**src/rtl/yrv_irq_pkg.sv**
```systemverilog
// rtl/yrv_irq_pkg.sv - shared types, defaults and arbitration search for the YRV interrupt controller
package yrv_irq_pkg;

    localparam int YRV_IRQ_NSRC_DEF = 8;

    typedef enum logic [1:0] {
        IDLE    = 2'd0,
        REQ     = 2'd1,
        SERVICE = 2'd2
    } irq_state_e;

    // First set bit of vec[n-1:0] scanning upward from start and wrapping; 0 if none set.
    function automatic int find_first(input logic [31:0] vec, input int n, input int start);
        int idx;
        find_first = 0;
        for (int k = 31; k >= 0; k--) begin
            if (k < n) begin
                idx = (start + k) % n;
                if (vec[idx[4:0]]) begin
                    find_first = idx;
                end
            end
        end
    endfunction

endpackage

```
**src/rtl/yrv_irq_sync.sv**
```systemverilog
// rtl/yrv_irq_sync.sv - two-flop synchronizer with rising-edge detect for one asynchronous input
module yrv_irq_sync (
    input  logic clk,
    input  logic reset,
    input  logic d,
    output logic s,
    output logic rise
);

    logic meta;
    logic s_d;

    always_ff @(posedge clk) begin
        if (reset) begin
            meta <= 1'b0;
            s    <= 1'b0;
            s_d  <= 1'b0;
        end else begin
            meta <= d;
            s    <= meta;
            s_d  <= s;
        end
    end

    assign rise = s & ~s_d;

endmodule

```
**src/rtl/yrv_irq_ctrl.sv**
```systemverilog
// rtl/yrv_irq_ctrl.sv - shares ei_req among NSRC sources and conditions the NMI input
// Define YRV_IRQ_RR_EN for round-robin arbitration; fixed lowest-index priority otherwise.
module yrv_irq_ctrl
    import yrv_irq_pkg::*;
#(
    parameter int NSRC = YRV_IRQ_NSRC_DEF,
    parameter int IDW  = $clog2(NSRC)
) (
    input  logic            clk,
    input  logic            reset,
    input  logic [NSRC-1:0] src_in,
    input  logic [NSRC-1:0] cfg_edge,
    input  logic [NSRC-1:0] cfg_en,
    input  logic            irq_ack,
    input  logic            irq_eoi,
    input  logic            nmi_src,
    output logic            ei_req,
    output logic            irq_valid,
    output logic [IDW-1:0]  irq_id,
    output logic [NSRC-1:0] pend,
    output logic            nmi_req
);

    logic [NSRC-1:0] s;
    logic [NSRC-1:0] rise;
    logic [NSRC-1:0] cand;
    logic            nmi_rise;
    logic            nmi_s_unused;
    logic            nmi_stage;
    logic [IDW-1:0]  win_id;
    logic            grant;
    int              start;
    irq_state_e      state_q;
    irq_state_e      state_d;

    for (genvar i = 0; i < NSRC; i++) begin : g_sync
        yrv_irq_sync u_sync (
            .clk  (clk),
            .reset(reset),
            .d    (src_in[i]),
            .s    (s[i]),
            .rise (rise[i])
        );
    end

    yrv_irq_sync u_nmi_sync (
        .clk  (clk),
        .reset(reset),
        .d    (nmi_src),
        .s    (nmi_s_unused),
        .rise (nmi_rise)
    );

    assign cand = pend & cfg_en;

`ifdef YRV_IRQ_RR_EN
    logic [IDW-1:0] last_grant;

    always_ff @(posedge clk) begin
        if (reset) begin
            last_grant <= '0;
        end else if (grant) begin
            last_grant <= win_id;
        end
    end

    assign start = (int'(last_grant) + 1) % NSRC;
`else
    assign start = 0;
`endif

    always_comb begin
        state_d = state_q;
        grant   = 1'b0;
        unique case (state_q)
            IDLE: begin
                if (|cand) state_d = REQ;
            end
            REQ: begin
                // The latched winner is kept; losing its candidacy withdraws the request.
                if (!cand[win_id]) begin
                    state_d = IDLE;
                end else if (irq_ack) begin
                    state_d = SERVICE;
                    grant   = 1'b1;
                end
            end
            SERVICE: begin
                if (irq_eoi) state_d = IDLE;
            end
            default: state_d = IDLE;
        endcase
    end

    always_ff @(posedge clk) begin
        if (reset) begin
            state_q   <= IDLE;
            win_id    <= '0;
            irq_id    <= '0;
            ei_req    <= 1'b0;
            irq_valid <= 1'b0;
            pend      <= '0;
            nmi_stage <= 1'b0;
            nmi_req   <= 1'b0;
        end else begin
            state_q   <= state_d;
            ei_req    <= (state_d == REQ);
            irq_valid <= (state_d == SERVICE);
            if (state_q == IDLE && (|cand)) begin
                win_id <= IDW'(find_first(32'(cand), NSRC, start));
            end
            if (grant) begin
                irq_id <= win_id;
            end
            for (int i = 0; i < NSRC; i++) begin
                if (cfg_edge[i]) begin
                    if (rise[i]) begin
                        pend[i] <= 1'b1;
                    end else if (grant && win_id == IDW'(i)) begin
                        pend[i] <= 1'b0;
                    end
                end else begin
                    pend[i] <= s[i];
                end
            end
            nmi_stage <= nmi_rise;
            nmi_req   <= nmi_stage;
        end
    end

endmodule

```
**config.mk**
```make
export PLATFORM = ihp-sg13g2
export DESIGN_NAME = yrv_irq_ctrl
export DESIGN_NICKNAME = d
export VERILOG_FILES = /design/src/rtl/yrv_irq_pkg.sv /design/src/rtl/yrv_irq_sync.sv /design/src/rtl/yrv_irq_ctrl.sv
export SDC_FILE = /design/constraint.sdc
export NUM_CORES = 1
export LEC_CHECK = 0
export BUFFER_PORTS_ARGS = -buffer_cell sg13g2_buf_2
export CAP_MARGIN = 40
export CORE_ASPECT_RATIO = 1.25
export CORE_MARGIN = 30
export CORE_UTILIZATION = 54
export DETAILED_ROUTE_END_ITERATION = 8
export GPL_TIMING_DRIVEN = 0
export PLACE_DENSITY = 0.8
export SKIP_CTS_REPAIR_TIMING = 1
export SLEW_MARGIN = 25
export SYNTH_ARGS = -nofsm -noshare
export SYNTH_HDL_FRONTEND = slang
export SYNTH_HIERARCHICAL = 1
export SYNTH_SLANG_ARGS = --single-unit
```
**constraint.sdc**
```tcl
create_clock -name clk -period 1.3 [get_ports clk]
set_clock_uncertainty 0.1 [all_clocks]
set_input_delay 0.065 -clock clk [delete_from_list [all_inputs] [get_ports clk]]
set_output_delay 0.065 -clock clk [all_outputs]
set_load 0.05 [all_outputs]
```
**ihp-sg13g2_excerpts/config.mk**
```make
# From ihp-sg13g2/config.mk (excerpt)
# A value set with ?= is a default, which the design's own settings replace.
export DONT_USE_CELLS += \
sg13g2_lgcp_1 \
sg13g2_sighold \
sg13g2_slgcp_1 \
sg13g2_dfrbp_2
export MIN_ROUTING_LAYER    ?= Metal2
export MAX_ROUTING_LAYER    ?= Metal5
```
**ihp-sg13g2_excerpts/tech.lef**
```lef
# From ihp-sg13g2/lef/sg13g2_tech.lef (excerpt)
LAYER Metal2
  TYPE ROUTING ;
  DIRECTION VERTICAL ;
  PITCH 0.48 ;
  WIDTH 0.20 ;
END Metal2
LAYER Metal3
  TYPE ROUTING ;
  DIRECTION HORIZONTAL ;
  PITCH 0.42 ;
  WIDTH 0.20 ;
END Metal3
LAYER Metal4
  TYPE ROUTING ;
  DIRECTION VERTICAL ;
  PITCH 0.48 ;
  WIDTH 0.20 ;
END Metal4
LAYER Metal5
  TYPE ROUTING ;
  DIRECTION HORIZONTAL ;
  PITCH 0.42 ;
  WIDTH 0.20 ;
END Metal5
# From ihp-sg13g2/lef/sg13g2_stdcell.lef (excerpt)
SITE CoreSite
  CLASS CORE ;
  SIZE 0.48 BY 3.78 ;
END CoreSite
```
**ihp-sg13g2_excerpts/setRC.tcl**
```tcl
# From ihp-sg13g2/setRC.tcl (excerpt)
# kohm/um and pF/um, for estimates until the routed wires are extracted.
set_layer_rc -layer Metal2 -resistance 2.53519E-03 -capacitance 1.69121E-04
set_layer_rc -layer Metal3 -resistance 1.54329E-03 -capacitance 1.82832E-04
set_layer_rc -layer Metal4 -resistance 6.31424E-04 -capacitance 1.66454E-04
set_layer_rc -layer Metal5 -resistance 6.84051E-04 -capacitance 8.57431E-05
set_wire_rc -signal -resistance 2.07259E-03 -capacitance 1.73072E-04
set_wire_rc -clock -resistance 2.48603E-03 -capacitance 1.44812E-04
```
**ihp-sg13g2_excerpts/cells.lib**
```liberty
/* An excerpt, not the whole library; the values are those that the flow read. Cells: for some kinds
   of gate, the type with the most instances after synthesis (run 1). Some cells of the worst setup
   path after synthesis (run 1) are included. Delay tables are given for some arcs of that path. The
   other tables are samples, cut to their first index points. Everything else is left out. */
/* ihp-sg13g2/lib/sg13g2_stdcell_typ_1p20V_25C.lib */
library (sg13g2_stdcell_typ_1p20V_25C) {
  delay_model : table_lookup;
  capacitive_load_unit (1,pf);
  leakage_power_unit : "1pW";
  time_unit : "1ns";
  voltage_unit : "1V";
  nom_temperature : 25;
  nom_voltage : 1.2;
  operating_conditions (sg13g2_stdcell_typ_1p20V_25C) {
    process : 1;
    temperature : 25;
    voltage : 1.2;
  }
  lu_table_template (TIMING_DELAY_7x7ds1) {
    variable_1 : input_net_transition;
    variable_2 : total_output_net_capacitance;
  }
  power_lut_template (passive_POWER_7x1ds1) {
    variable_1 : input_transition_time;
  }
  cell (sg13g2_and2_2) {
    area : 10.8864;
    pin (X) {
      direction : "output";
      function : "(A*B)";
      max_capacitance : 0.6;
      timing () {
        related_pin : "B";
        timing_sense : positive_unate;
        timing_type : combinational;
        cell_rise (TIMING_DELAY_7x7ds1) {
          index_1 ("0.0186, 0.0966, 0.174, 0.3294, 0.6408, 1.263, 2.5074");
          index_2 ("0.001, 0.0468, 0.078, 0.1296, 0.216, 0.36, 0.6");
          values ( \
            "0.0863817, 0.164218, 0.208246, 0.280281, 0.400073, 0.599395, 0.931629", \
            "0.119986, 0.198528, 0.24261, 0.314469, 0.434329, 0.633674, 0.965843", \
            "0.144608, 0.224905, 0.269037, 0.341002, 0.460875, 0.660283, 0.993076", \
            "0.181627, 0.265615, 0.309697, 0.381248, 0.500942, 0.700111, 1.03208", \
            "0.235511, 0.327055, 0.370792, 0.442369, 0.561368, 0.760781, 1.09274", \
            "0.307934, 0.414085, 0.460001, 0.531162, 0.650285, 0.849322, 1.18049", \
            "0.403586, 0.532255, 0.582371, 0.656539, 0.775702, 0.97391, 1.30546" \
          );
        }
      }
    }
    pin (A) {
      direction : "input";
      capacitance : 0.00253864;
    }
    pin (B) {
      direction : "input";
      capacitance : 0.00255322;
    }
  }
  cell (sg13g2_dfrbpq_1) {
    area : 48.9888;
    cell_leakage_power : 510.516;
    pin (Q) {
      direction : "output";
      function : "IQ";
      max_capacitance : 0.3;
      timing () {
        related_pin : "CLK";
        timing_sense : non_unate;
        timing_type : rising_edge;
        cell_rise (TIMING_DELAY_7x7ds1) {
          index_1 ("0.0186, 0.0966, 0.174, 0.3294, 0.6408, 1.263, 2.5074");
          index_2 ("0.001, 0.0234, 0.039, 0.0648, 0.108, 0.18, 0.3");
          values ( \
            "0.156312, 0.221556, 0.264872, 0.336742, 0.456284, 0.655461, 0.98727", \
            "0.193883, 0.259702, 0.303134, 0.374646, 0.494267, 0.693571, 1.02603", \
            "0.219552, 0.28525, 0.328671, 0.400172, 0.519756, 0.718981, 1.05283", \
            "0.258003, 0.323679, 0.367198, 0.438686, 0.558207, 0.75734, 1.0894", \
            "0.313349, 0.378983, 0.422406, 0.494019, 0.613563, 0.812697, 1.14462", \
            "0.389671, 0.455303, 0.498808, 0.570266, 0.689911, 0.889149, 1.22102", \
            "0.492522, 0.55849, 0.601935, 0.673454, 0.793027, 0.992345, 1.32417" \
          );
        }
      }
    }
    pin (CLK) {
      direction : "input";
      capacitance : 0.00276968;
      internal_power () {
        rise_power (passive_POWER_7x1ds1) {
          index_1 ("0.0186, 0.0966");
          values ( \
            "0.0110468, 0.0106605" \
          );
        }
      }
    }
    pin (D) {
      direction : "input";
      capacitance : 0.00141962;
    }
    pin (RESET_B) {
      direction : "input";
      capacitance : 0.00508666;
    }
    ff (IQ,IQN) {
      clear : "RESET_B'";
      clocked_on : "CLK";
      next_state : "D";
    }
  }
  cell (sg13g2_nand2_1) {
    area : 7.2576;
    cell_leakage_power : 81.2456;
    pin (Y) {
      direction : "output";
      function : "!(A*B)";
      max_capacitance : 0.3;
    }
    pin (A) {
      direction : "input";
      capacitance : 0.00288593;
    }
    pin (B) {
      direction : "input";
      capacitance : 0.00297812;
    }
  }
  cell (sg13g2_nand3b_1) {
    area : 12.7008;
    pin (Y) {
      direction : "output";
      function : "!(!A_N*B*C)";
      max_capacitance : 0.3;
      timing () {
        related_pin : "B";
        timing_sense : negative_unate;
        timing_type : combinational;
        cell_fall (TIMING_DELAY_7x7ds1) {
          index_1 ("0.0186, 0.0966, 0.174, 0.3294, 0.6408, 1.263, 2.5074");
          index_2 ("0.001, 0.0234, 0.039, 0.0648, 0.108, 0.18, 0.3");
          values ( \
            "0.0562315, 0.19242, 0.285745, 0.439816, 0.697499, 1.12695, 1.84265", \
            "0.0810279, 0.225939, 0.319727, 0.47418, 0.73225, 1.16213, 1.87851", \
            "0.0980159, 0.25704, 0.352557, 0.507577, 0.765987, 1.19567, 1.91296", \
            "0.121287, 0.31072, 0.413477, 0.572987, 0.832639, 1.26295, 1.97972", \
            "0.153734, 0.397579, 0.516569, 0.692803, 0.964421, 1.39853, 2.11516", \
            "0.200712, 0.527741, 0.677613, 0.888549, 1.195, 1.65775, 2.38904", \
            "0.271947, 0.712413, 0.913553, 1.18291, 1.56147, 2.09513, 2.89043" \
          );
        }
      }
    }
    pin (A_N) {
      direction : "input";
      capacitance : 0.00222256;
    }
    pin (B) {
      direction : "input";
      capacitance : 0.00297309;
    }
    pin (C) {
      direction : "input";
      capacitance : 0.00298984;
    }
  }
  cell (sg13g2_nor2b_1) {
    area : 9.072;
    cell_leakage_power : 130.258;
    pin (Y) {
      direction : "output";
      function : "!(A+!B_N)";
      max_capacitance : 0.3;
    }
    pin (A) {
      direction : "input";
      capacitance : 0.00292348;
    }
    pin (B_N) {
      direction : "input";
      capacitance : 0.00226593;
    }
  }
}
```
======== The excerpt's cells in the synthesized netlist (run 1) ========
instances and area
  cell              number  area of all instances (um^2)
  dfrbpq_1          45      2,204.5
  nor2b_1           23      208.7
  nand2_1           21      152.4
  nand3b_1          4       50.8
  and2_2            1       10.9
  other types (19)  109     1,124.7
  total             203     3,752.0

======== Worst setup path after synthesis (run 1), arc by arc ========
Ideal clock, no wire load.
start of the path
  path type ............................... flip-flop to flip-flop
  clock arrival at the launching flip-flop .. 0.0000 ns
arc by arc
  cell      timing arc  edges         input slew (ns)  load (pF)  arc delay (ns)  output arrival (ns)
  dfrbpq_1  CLK -> Q    rise -> rise  0.0000           0.0622     0.3204          0.3204
  nand3b_1  B -> Y      rise -> fall  0.2585           0.0028     0.1245          0.4448
  a21o_1    A2 -> X     fall -> fall  0.0801           0.0060     0.1397          0.5845
  a221oi_1  A2 -> Y     fall -> rise  0.0366           0.0039     0.1511          0.7357
  buf_4     A -> X      rise -> rise  0.1184           0.0217     0.1382          0.8738
  and2_2    B -> X      rise -> rise  0.0427           0.0122     0.1158          0.9896
  a221oi_1  B2 -> Y     rise -> fall  0.0443           0.0014     0.0617          1.0513
at the end point
  arrival ................................. 1.0513 ns
  data required time ...................... 1.0664 ns
  slack ................................... 0.0150 ns

==> results of run 1 <==
==> worst reg2reg max path: cells and delay by family, from the launching register on <==
kind	cells	stage delay, ns
flops	1	0.21
buf+inv	3	0.26
compound gates	3	0.52
simple gates	2	0.14
==> layout make-up <==
cell class	count	area (sq um)
fillers	306	1590
repair buffers	80	931
plain buffers	5	76.2
inverters	12	67.1
tie cells	45	327
clock buffers	9	131
clock inverters	3	16.3
flip-flops and latches	45	2210
multi-input cells	131	1360
==> power by group through the flow <==
stage	Clock [mW]	Combinational (mW)	Sequential (mW)
2_1_floorplan	0	0.110	1.99
3_3_place_gp	0	0.199	1.97
3_5_place_dp	0	0.212	1.97
4_1_cts	0.573	0.213	1.95
5_1_grt	0.621	0.297	1.95
6_report	0.562	0.276	1.95
==> routing by layer <==
metal	wire length, um	track usage [%]
Metal2	4240	12.8
Metal3	2840	6.60
Metal4	430	0
Metal5	7	0
==> sequential cells by signal, indices dropped and copies added, names as in the netlist <==
register / count
g_sync.u_sync/meta: 8
nmi_stage: 1
pend: 8
u_nmi_sync/s: 1
u_nmi_sync/meta: 1
g_sync.u_sync/s: 8
nmi_req: 1
u_nmi_sync/s_d: 1
state_q: 2
win_id: 3
g_sync.u_sync/s_d: 8
irq_id: 3
==> worst paths after layout <==
kind	from	endpoint	slack [ns]	cells after the start
max	win_id[0]	pend[4]	-0.09	8
min reg2reg	g_sync[4].u_sync/meta	g_sync[4].u_sync/s	0.16	1
min	cfg_en[2]	win_id[0]	0.02	4
max reg2reg	win_id[0]	pend[4]	-0.09	8
==> cell usage in the layout, fill, tap and decap left out, types with 3 or more instances in the layout <==
cell type	count
dfrbpq_1	43
a21oi_1	4
dlygate4sd3_1	20
o21ai_1	12
nor2_1	4
buf_8	3
a221oi_1	13
buf_1	17
a22oi_1	6
nor2b_1	22
buf_2	42
nand3b_1	4
buf_4	10
nand2_1	19
nor2b_2	19
nor4_1	6
nand2b_1	3
inv_1	14
tiehi	45
and2_1	6
==> logic make-up after synthesis <==
kind of cell	synth area share (%)
other	1.93
AND/OR/NAND/NOR	23.7
AO/OA/AOI/OAI	11.8
buffers and inverters	3.77
flip-flops	58.8
==> through the flow <==
step / hold slack (ns) / worst slack, ns / TNS (ns) / instance area [sq um]
final: 0.0232 / -0.0875 / -0.378 / 5110
after CTS: -0.121 / -0.259 / -2.37 / 4600
after global placement: 0.118 / 0.0107 / 0 / 4390
after floorplan: 0.0154 / 0.0150 / 0 / 4010
after global routing: 0.0251 / -0.130 / -1.00 / 5110
after detailed placement: 0.120 / -0.236 / -2.58 / 4450
==> summary.txt, run 1 <==
Power and ir drop
  • Clk pwr share: 20.2%
  • Peak supply drop: 4.01 mV
  • Sw Share: 16.3%
  • Sequential fraction of design power: about 70%
  • Gate power share: roughly 9.9%
  • Total power draw: between 2 and 3 mW
  • Internal power: around 2.3 mW
  • Pleak: approximately 130 nW
  • Sw power: 0.455 mW
  • Power Density: 545 mW/mm^2

Setup path
  • CP Capture Type: register
  • Worst-path maximum fanout: 8
  • Worst path cell trace: buf_8 -> buf_16 -> nor2b_2 -> a221oi_1 -> a221oi_1 -> buf_4 -> and2_2 -> a221oi_1
  • Critical Path Start Type: register
  • Crit-path leading delay family: compound AO/OA/AOI/OAI gates
  • CP required: 1.28 ns
  • Most used cell, CP: a221oi_1
  • Crit path DAT: 1.37 ns
  • Crit-path slowest cell: a221oi_1
  • Buffers and inverters on the worst path: 3
  • WS Path Type: reg -> reg
  • CP max stage delay: 0.24 ns

Place
  • Routability Congestion: 0.509
  • Port bufs: 42
  • Cells after DPL: 289
  • Hpwl dp: 5670 um

Route
  • Drt drc: 0
  • Final WL: between 7000 and 8000 um
  • DR WL/cell: 22.8 um
  • Vias per cell: 5.21
  • DR iter-0 viols: 93
  • Routed Antenna Nets: 0
  • Drt pass-1 iters: 4
  • Total number of vias: between 1.5k and 2k

Run status
  • Failing checks: setup timing
  • Status: finished with violations

STA
  • Setup violations, final: 11
  • Fmax: 721 MHz
  • RSZ-0062 raised after global routing: true
  • Final Max Slew Viols: 0
  • Ratio of final minimum period to clock period: 107%
  • Worst-Margin Slew: 0.236 ns
  • Normalized max-slew margin: roughly nine tenths
  • Final worst-path setup slack: -0.0875 ns
  • Final hold vios: 0
  • Max-fanout violation count: 0
  • Final Critical Period: 1.39 ns

Floorplanning
  • Die area: 0.0206 sq mm
  • Placeable core area: 0.00671 sq mm
  • Die Span Y: 153 um
  • Cell row count: 24
  • Chip width: 135 um
  • I/O pin cnt: 43
  • Initial Util: between 50% and 60%
  • Tap cells: 0

GRT
  • Initial antenna violation count: 0
  • Largest net degree at the start of global routing: 9
  • Global-route wire length before repair: 10500 um
  • Total grt overflow: 0
  • GRT Total Usage: between 4 and 5%
  • Vias in the first global route: 1550

Yosys
  • Yosys Warn Count: 12
  • Most frequent cell after synthesis: dfrbpq_1
  • Share of the synthesized area in the top cell type: 58.8%
  • Post-synthesis sequential area ratio: 58.8%
  • Netlist cell types: 24
  • Synthesized cell area: approximately 0.0038 sq mm
  • Main flop type after synthesis: dfrbpq_1
  • Post-synth top area cell: dfrbpq_1
  • Avg Inst Size Synth: roughly 18 sq um
  • Mapped Cells: 203
  • Synth Register Bits: 45
  • Synth cell count leaders: dfrbpq_1, nor2b_1, nand2_1, nor2b_2, a221oi_1
  • Synth top area cells: dfrbpq_1, nor2b_2, nor2b_1

CTS
  • Max clock buf depth: 2
  • CTS sink count: between 40 and 50
  • Reg clk slew, reported paths: 0.05 ns
  • CTS tree: done
  • Worst skew pair latency: approximately 0.23 ns
  • CTS Buf Count: 9
  • CTS root buffer: buf_4
  • Number of H-tree levels: 3

Layout
  • Share of post-route cells with drive strength above 1: 25.8%
  • Nets: 358
  • Area growth, synth to finish: 36.3%
  • Post-layout util: approximately 76%
  • Antenna cells: 0
  • Final std cells w/o fill: 330

Worst hold path
  • Worst Hold Class: in -> reg

Job
  • Max_cap viols: 0
Power figures use the tool's default switching activity.
==> run 2, diff against run 1 <==
--- a/config.mk
+++ b/config.mk
@@ -9,13 +9,12 @@
 export CAP_MARGIN = 40
 export CORE_ASPECT_RATIO = 1.25
 export CORE_MARGIN = 30
-export CORE_UTILIZATION = 54
+export CORE_UTILIZATION = 40
 export DETAILED_ROUTE_END_ITERATION = 8
 export GPL_TIMING_DRIVEN = 0
-export PLACE_DENSITY = 0.8
+export PLACE_DENSITY = 0.63
 export SKIP_CTS_REPAIR_TIMING = 1
 export SLEW_MARGIN = 25
 export SYNTH_ARGS = -nofsm -noshare
 export SYNTH_HDL_FRONTEND = slang
-export SYNTH_HIERARCHICAL = 1
 export SYNTH_SLANG_ARGS = --single-unit
==> run 2 against run 1 <==
Against the previous run:
- the run still ends with setup timing unresolved
- utilization fell by 19 points
- non-clock buffer count fell by 7
- die area rose by 15%
- worst setup slack improved by 0.050 ns
- maximum frequency rose by 3.7%
- global-route usage fell by 0.48 points
- sequential share of layout area rose by 2.3 points
- register-to-register slack improved by 0.05 ns
- first-iteration DRC count fell by 23%
- sequential power barely moved
- total power fell by 2.0%
- clock-buffer cell count did not move
- critical path type unchanged
==> summary.txt, run 2 <==
Place
  • Port bufs: between 40 and 50
  • Hpwl dp: 5650 um
  • Routability Congestion: around 0.52

CTS
  • CTS Buf Count: 9
  • CTS root buffer: buf_4
  • Max clock buf depth: 2
  • CTS tree: done
  • Reg clk slew, reported paths: 0.05 ns
  • Worst skew pair latency: 0.23 ns
  • CTS sink count: 45
  • Number of H-tree levels: 3

Power and ir drop
  • Peak supply drop: 4.64 mV
  • Sw Share: between 10% and 20%
  • Gate power share: 8.5%
  • Internal power: roughly 2.3 mW
  • Power Density: 563 mW/mm^2
  • Total power draw: approximately 2.7 mW
  • Sequential fraction of design power: between 70% and 80%
  • Clk pwr share: approximately 20%
  • Sw power: 0.432 mW
  • Pleak: 254 nW

GRT
  • Global-route wire length before repair: 10800 um
  • Largest net degree at the start of global routing: 9
  • Grt peak-use layer: Metal2
  • Routing usage on Metal4: 0%
  • GRT Total Usage: 4.21%
  • GR Util Metal2: 11.2%
  • Vias in the first global route: 1579
  • Initial antenna violation count: 0
  • Total grt overflow: 0
  • Grt Metal3 use: 6.32%

Setup path
  • CP required: around 1.3 ns
  • Crit path DAT: 1.35 ns
  • Worst-path maximum fanout: 8
  • Critical Path Start Type: register
  • WS Path Type: reg -> reg
  • CP Capture Type: register

Floorplanning
  • Tap cells: 0
  • Chip width: approximately 140 um
  • I/O pin cnt: 43
  • Cell row count: 27
  • Die area: between 0.02 and 0.025 sq mm
  • Placeable core area: around 0.0085 sq mm
  • Die Span Y: 165 um
  • Initial Util: 41.4%

Route
  • Total number of vias: 1574
  • Drt drc: 0
  • Final WL: 7260 um
  • Drt pass-1 iters: 4
  • Routed Antenna Nets: 0
  • DR iter-0 viols: 72
  • DR WL/cell: 23.1 um
  • Vias per cell: 5.01

STA
  • Fmax: 748 MHz
  • Final Max Slew Viols: 0
  • RSZ-0062 raised after global routing: true
  • Final hold vios: 0
  • Setup violations, final: 7
  • Worst-Margin Slew: 0.232 ns
  • Max-fanout violation count: 0
  • Final Critical Period: around 1.3 ns
  • Ratio of final minimum period to clock period: 103%
  • Final worst-path setup slack: -0.0375 ns
  • Normalized max-slew margin: between 90% and 100%

Layout
  • Post-layout util: about 57%
  • Commonest non-fill, non-tap cells in the layout: tiehi, dfrbpq_1, buf_2, nor2b_1, nand2_1
  • Nets: 342
  • Commonest non-fill, non-tap cell in the layout: tiehi
  • Filler Cells Inserted: 480
  • Area growth, synth to finish: 37.4%
  • Antenna cells: 0
  • Share of post-route cells with drive strength above 1: 21.7%

Run status
  • Failing checks: setup timing
  • Status: finished with violations

Yosys
  • Synth top area cells: dfrbpq_1, nor2b_1, nand2_1
  • Largest family of logic cells by synthesized area: simple AND/OR/NAND/NOR gates
  • Main flop type after synthesis: dfrbpq_1
  • Most frequent cell after synthesis: dfrbpq_1
  • Synth Register Bits: 45
  • Compound-cell area share of the yosys netlist: about an eighth
  • Share of the synthesized area in the top cell type: 62.4%
  • Synthesized cell area: 0.00353 sq mm
  • Netlist cell types: 23
  • Avg Inst Size Synth: 18.9 sq um
  • Post-synthesis sequential area ratio: 62.4%
  • Xor/xnor cell area share of the yosys netlist: 0%
  • Post-synth top area cell: dfrbpq_1
  • Simple-Gate Fraction of Synth Area: 21.4%
  • Synth cell count leaders: dfrbpq_1, nor2b_1, nand2_1, a21oi_1, a22oi_1
  • Mapped Cells: 187
  • Mux cell area share after synthesis: 0%
  • Yosys Warn Count: 1

Worst hold path
  • Worst Hold Class: in -> reg

Job
  • Max_cap viols: 0
-- run 2: kinds of logic (layout without fill, tap and decap cells) --
kind of cell           Yosys count  in the layout
other                            1             45
and+or+nand+nor                 86             86
AOI/OAI and AO/OA               44             44
DFF                             45             45
buffers and inverters           11             94
-- run 2: final cells by class --
type	instances	area [sq um]	share of cell area, %
Clock inverter	3	16.3	0.336
Clock buffer	9	131	2.69
Tie cell	45	327	6.73
Buffer	7	74.4	1.53
Timing Repair Buffer	71	813	16.7
Multi-Input combinational cell	130	1260	26.1
Inverter	4	21.8	0.449
Sequential cell	45	2210	45.5
-- run 2: per-layer routing --
metal	up-vias	wire (um)
Metal5	-	0
Metal4	0	256
Metal3	40	3040
Metal2	645	3970
Metal1	889	-
-- run 2: power groups by stage --
| stage | clock, mW | combinational, mW | sequential (mW) |
|---|---|---|---|
| 6_report | 0.557 | 0.232 | 1.95 |
| 5_1_grt | 0.633 | 0.256 | 1.95 |
| 4_1_cts | 0.579 | 0.187 | 1.94 |
| 3_5_place_dp | 0 | 0.187 | 1.97 |
| 3_3_place_gp | 0 | 0.174 | 1.97 |
| 2_1_floorplan | 0 | 0.0934 | 1.98 |
-- run 2: metrics by stage --
stage          setup TNS (ns)  cell area [sq um]  std cells  hold slack (ns)  worst slack (ns)
2_1_floorplan               0               3850        231           0.0551            0.0211
3_3_place_gp           -0.191               4220        272            0.117            -0.113
3_5_place_dp            -1.62               4270        279            0.117            -0.220
4_1_cts                 -1.59               4420        291           -0.131            -0.238
5_1_grt                 -1.23               4850        314          0.00266            -0.154
6_report               -0.179               4850        314           0.0130           -0.0375
-- run 2: path summary, 6_finish.rpt --
| path | from | endpoint | slack, ns | cells past startpoint |
|---|---|---|---|---|
| max | win_id[0] | pend[6] | -0.04 | 9 |
| min | cfg_edge[3] | pend[3] | 0.01 | 4 |
| max reg2reg | win_id[0] | pend[6] | -0.04 | 9 |
| min reg2reg | u_nmi_sync.s_d | nmi_stage | 0.13 | 1 |
-- run 2: critical path: stages (launching register included) --
cell and delay [ns]:
dfrbpq_2 0.20, buf_8 0.08, buf_16 0.07, nand3b_1 0.09, a21o_1 0.13, a221oi_1 0.16
buf_4 0.14, and2_2 0.12, buf_8 0.08, a21oi_2 0.04
==> run 3, diff against run 2 <==
==> constraint.sdc (replaced) <==
create_clock -name clk -period 1.4 [get_ports clk]
set_clock_uncertainty 0.1 [all_clocks]
set_input_delay 0 -clock clk [delete_from_list [all_inputs] [get_ports clk]]
set_output_delay 0 -clock clk [all_outputs]
set_load 0.05 [all_outputs]
==> run 3 against run 2 <==
Against the previous run:
- the run now ends clean
- die area unchanged
- critical path depth unchanged
- register-to-register slack gained 0.08 ns
- total power decreased by 6.9%
- non-clock buffer count increased by 5
- utilization increased by 0.57 points
- clock power is 7.0% lower
- critical path type unchanged
- critical endpoint is now pend[5]
- largest cell class unchanged
==> summary.txt, run 3 (synthesis results as in run 2) <==
Setup path
  • FF-to-FF setup slack: between 0.04 and 0.05 ns
  • Worst-path maximum fanout: 8
  • Reg2reg start: win_id[0]
  • Critical Path Start Type: register
  • Crit-path leading delay family: buffers and inverters
  • Most used cell, CP: buf_8
  • Critical path depth in cells: 9
  • CP endpoint: pend[5]
  • Worst path cell trace: buf_8 -> buf_8 -> nand3b_1 -> a21o_1 -> a221oi_1 -> buf_4 -> and2_2 -> buf_8 -> a21oi_1
  • CP required: about 1.4 ns
  • CP max stage delay: 0.20 ns
  • Buffers and inverters on the worst path: 4
  • R2r endpoint: pend[5]
  • Crit path DAT: approximately 1.4 ns
  • CP Capture Type: register
  • Crit-path slowest cell: dfrbpq_2
  • WS Path Type: reg -> reg
  • R2R depth: 9
  • CP startpoint: win_id[0]

STA
  • Max-fanout violation count: 0
  • Fmax: 737 MHz
  • Normalized max-slew margin: about nine tenths
  • Final hold vios: 0
  • Setup TNS: 0 ns
  • Final Critical Period: 1.36 ns
  • Setup violations, final: 0
  • Final Max Slew Viols: 0
  • Worst-Margin Slew: 0.220 ns
  • Worst hold margin: 0.00792 ns
  • Ratio of final minimum period to clock period: 96.9%

Floorplanning
  • I/O pin cnt: 43
  • Chip width: approximately 140 um
  • Die Span Y: roughly 170 um
  • Tap cells: 0
  • Cell row count: 27
  • Placeable core area: 0.00852 sq mm
  • Initial Util: 41.4%
  • Die area: 0.0238 sq mm

GRT
  • Largest net degree at the start of global routing: 9
  • Total grt overflow: 0
  • GRT Total Usage: around 4.2%
  • Initial antenna violation count: 0
  • Global-route wire length before repair: approximately 11000 um
  • Vias in the first global route: 1579

CTS
  • Number of H-tree levels: 3
  • Max clock buf depth: 2
  • CTS root buffer: buf_4
  • Reg clk slew, reported paths: 0.05 ns
  • CTS sink count: 45
  • Worst skew pair latency: 0.23 ns
  • CTS tree: done
  • CTS Buf Count: 9

Layout
  • Filler Cells Inserted: 475
  • Antenna cells: 0
  • Nets: 347
  • Area growth, synth to finish: 38.8%
  • Post-layout util: 57.5%
  • Commonest non-fill, non-tap cell in the layout: tiehi
  • Commonest non-fill, non-tap cells in the layout: tiehi, dfrbpq_1, buf_2, nor2b_1, nand2_1
  • Share of post-route cells with drive strength above 1: 19.4%
  • Final std cells w/o fill: 319

Power and ir drop
  • Sw Share: 15.7%
  • Pleak: 253 nW
  • Power Density: 519 mW/mm^2
  • Internal power: 2.15 mW
  • Clk pwr share: between 20% and 30%
  • Sequential fraction of design power: a little over 70%
  • Sw power: between 0.4 and 0.5 mW
  • Peak supply drop: 4.28 mV
  • Gate power share: 8.8%

Route
  • Vias per cell: 5.03
  • DR iter-0 viols: 63
  • Drt drc: 0
  • Total number of vias: between 1.5k and 2k
  • DR WL Metal3: 3020 um
  • Routed Antenna Nets: 0
  • Metal4 Routed Length: 237 um
  • Metal2 Wirelength: 4020 um
  • Drt pass-1 iters: 4
  • DR WL/cell: about 23 um
  • Final WL: 7280 um

Place
  • Hpwl dp: 5650 um
  • Cells after DPL: approximately 280
  • Port bufs: 41
  • Routability Congestion: 0.522

Worst hold path
  • Worst Hold Class: in -> reg

Run status
  • Status: finished, final reports clean

Job
  • Max_cap viols: 0
-- run 3: changes by cell type in the layout (fill, tap and decap cells not counted), sizes merged --
cell,previous run,this run
buf,72,69
dlygate4sd3,15,23
-- run 3: worst register-to-register path: cells and delay by family (launching register included) --
family | cells | stage delay (ns)
AND/OR/NAND/NOR | 2 | 0.22
AO/OA/AOI/OAI | 3 | 0.35
buffers and inverters | 4 | 0.38
flip-flops | 1 | 0.20
-- run 3: power groups by stage --
stage / registers [mW] / clock network, mW / logic, mW
final: 1.81 / 0.518 / 0.224
after global routing: 1.81 / 0.587 / 0.246
after CTS: 1.80 / 0.538 / 0.174
after detailed placement: 1.83 / 0 / 0.173
after global placement: 1.83 / 0 / 0.161
after floorplan: 1.84 / 0 / 0.0868
-- run 3: per-layer routing --
layer | part of all wire, % | track usage, % | vias to the layer above
Metal5 | 0 | 0 | -
Metal4 | 3.3 | 0 | 0
Metal3 | 42 | 6.32 | 45
Metal2 | 55 | 11.2 | 662
Metal1 | - | - | 896
-- run 3: worst min path at each step --
stage / to / startpoint / slack [ns] / depth (start not counted)
2_1_floorplan: g_sync[0].u_sync.meta / src_in[0] / -0.01 / 1
3_3_place_gp: g_sync[5].u_sync.meta / src_in[5] / 0.05 / 2
3_5_place_dp: g_sync[2].u_sync.meta / src_in[2] / 0.05 / 2
4_1_cts: g_sync[1].u_sync.meta / src_in[1] / -0.20 / 2
5_1_grt: win_id[2] / cfg_en[3] / 0.007 / 4
6_report: win_id[2] / cfg_en[3] / 0.008 / 4
-- run 3: area by class of cell --
class                           count  area, sq um  area share, %
Buffer                              7         74.4           1.52
Multi-Input combinational cell    130         1240           25.2
Timing Repair Buffer               76          891           18.2
Tie cell                           45          327           6.66
Clock buffer                        9          131           2.66
Clock inverter                      3         16.3          0.333
Sequential cell                    45         2210           45.0
Inverter                            4         21.8          0.444
-- run 3: stage by stage --
step	power, mW	worst slack [ns]	instance area (sq um)
after floorplan	1.93	0.121	3850
after global placement	1.99	-0.0130	4220
after detailed placement	2.00	-0.120	4270
after CTS	2.52	-0.138	4420
after global routing	2.64	-0.0128	4900
final	2.55	0.0439	4900
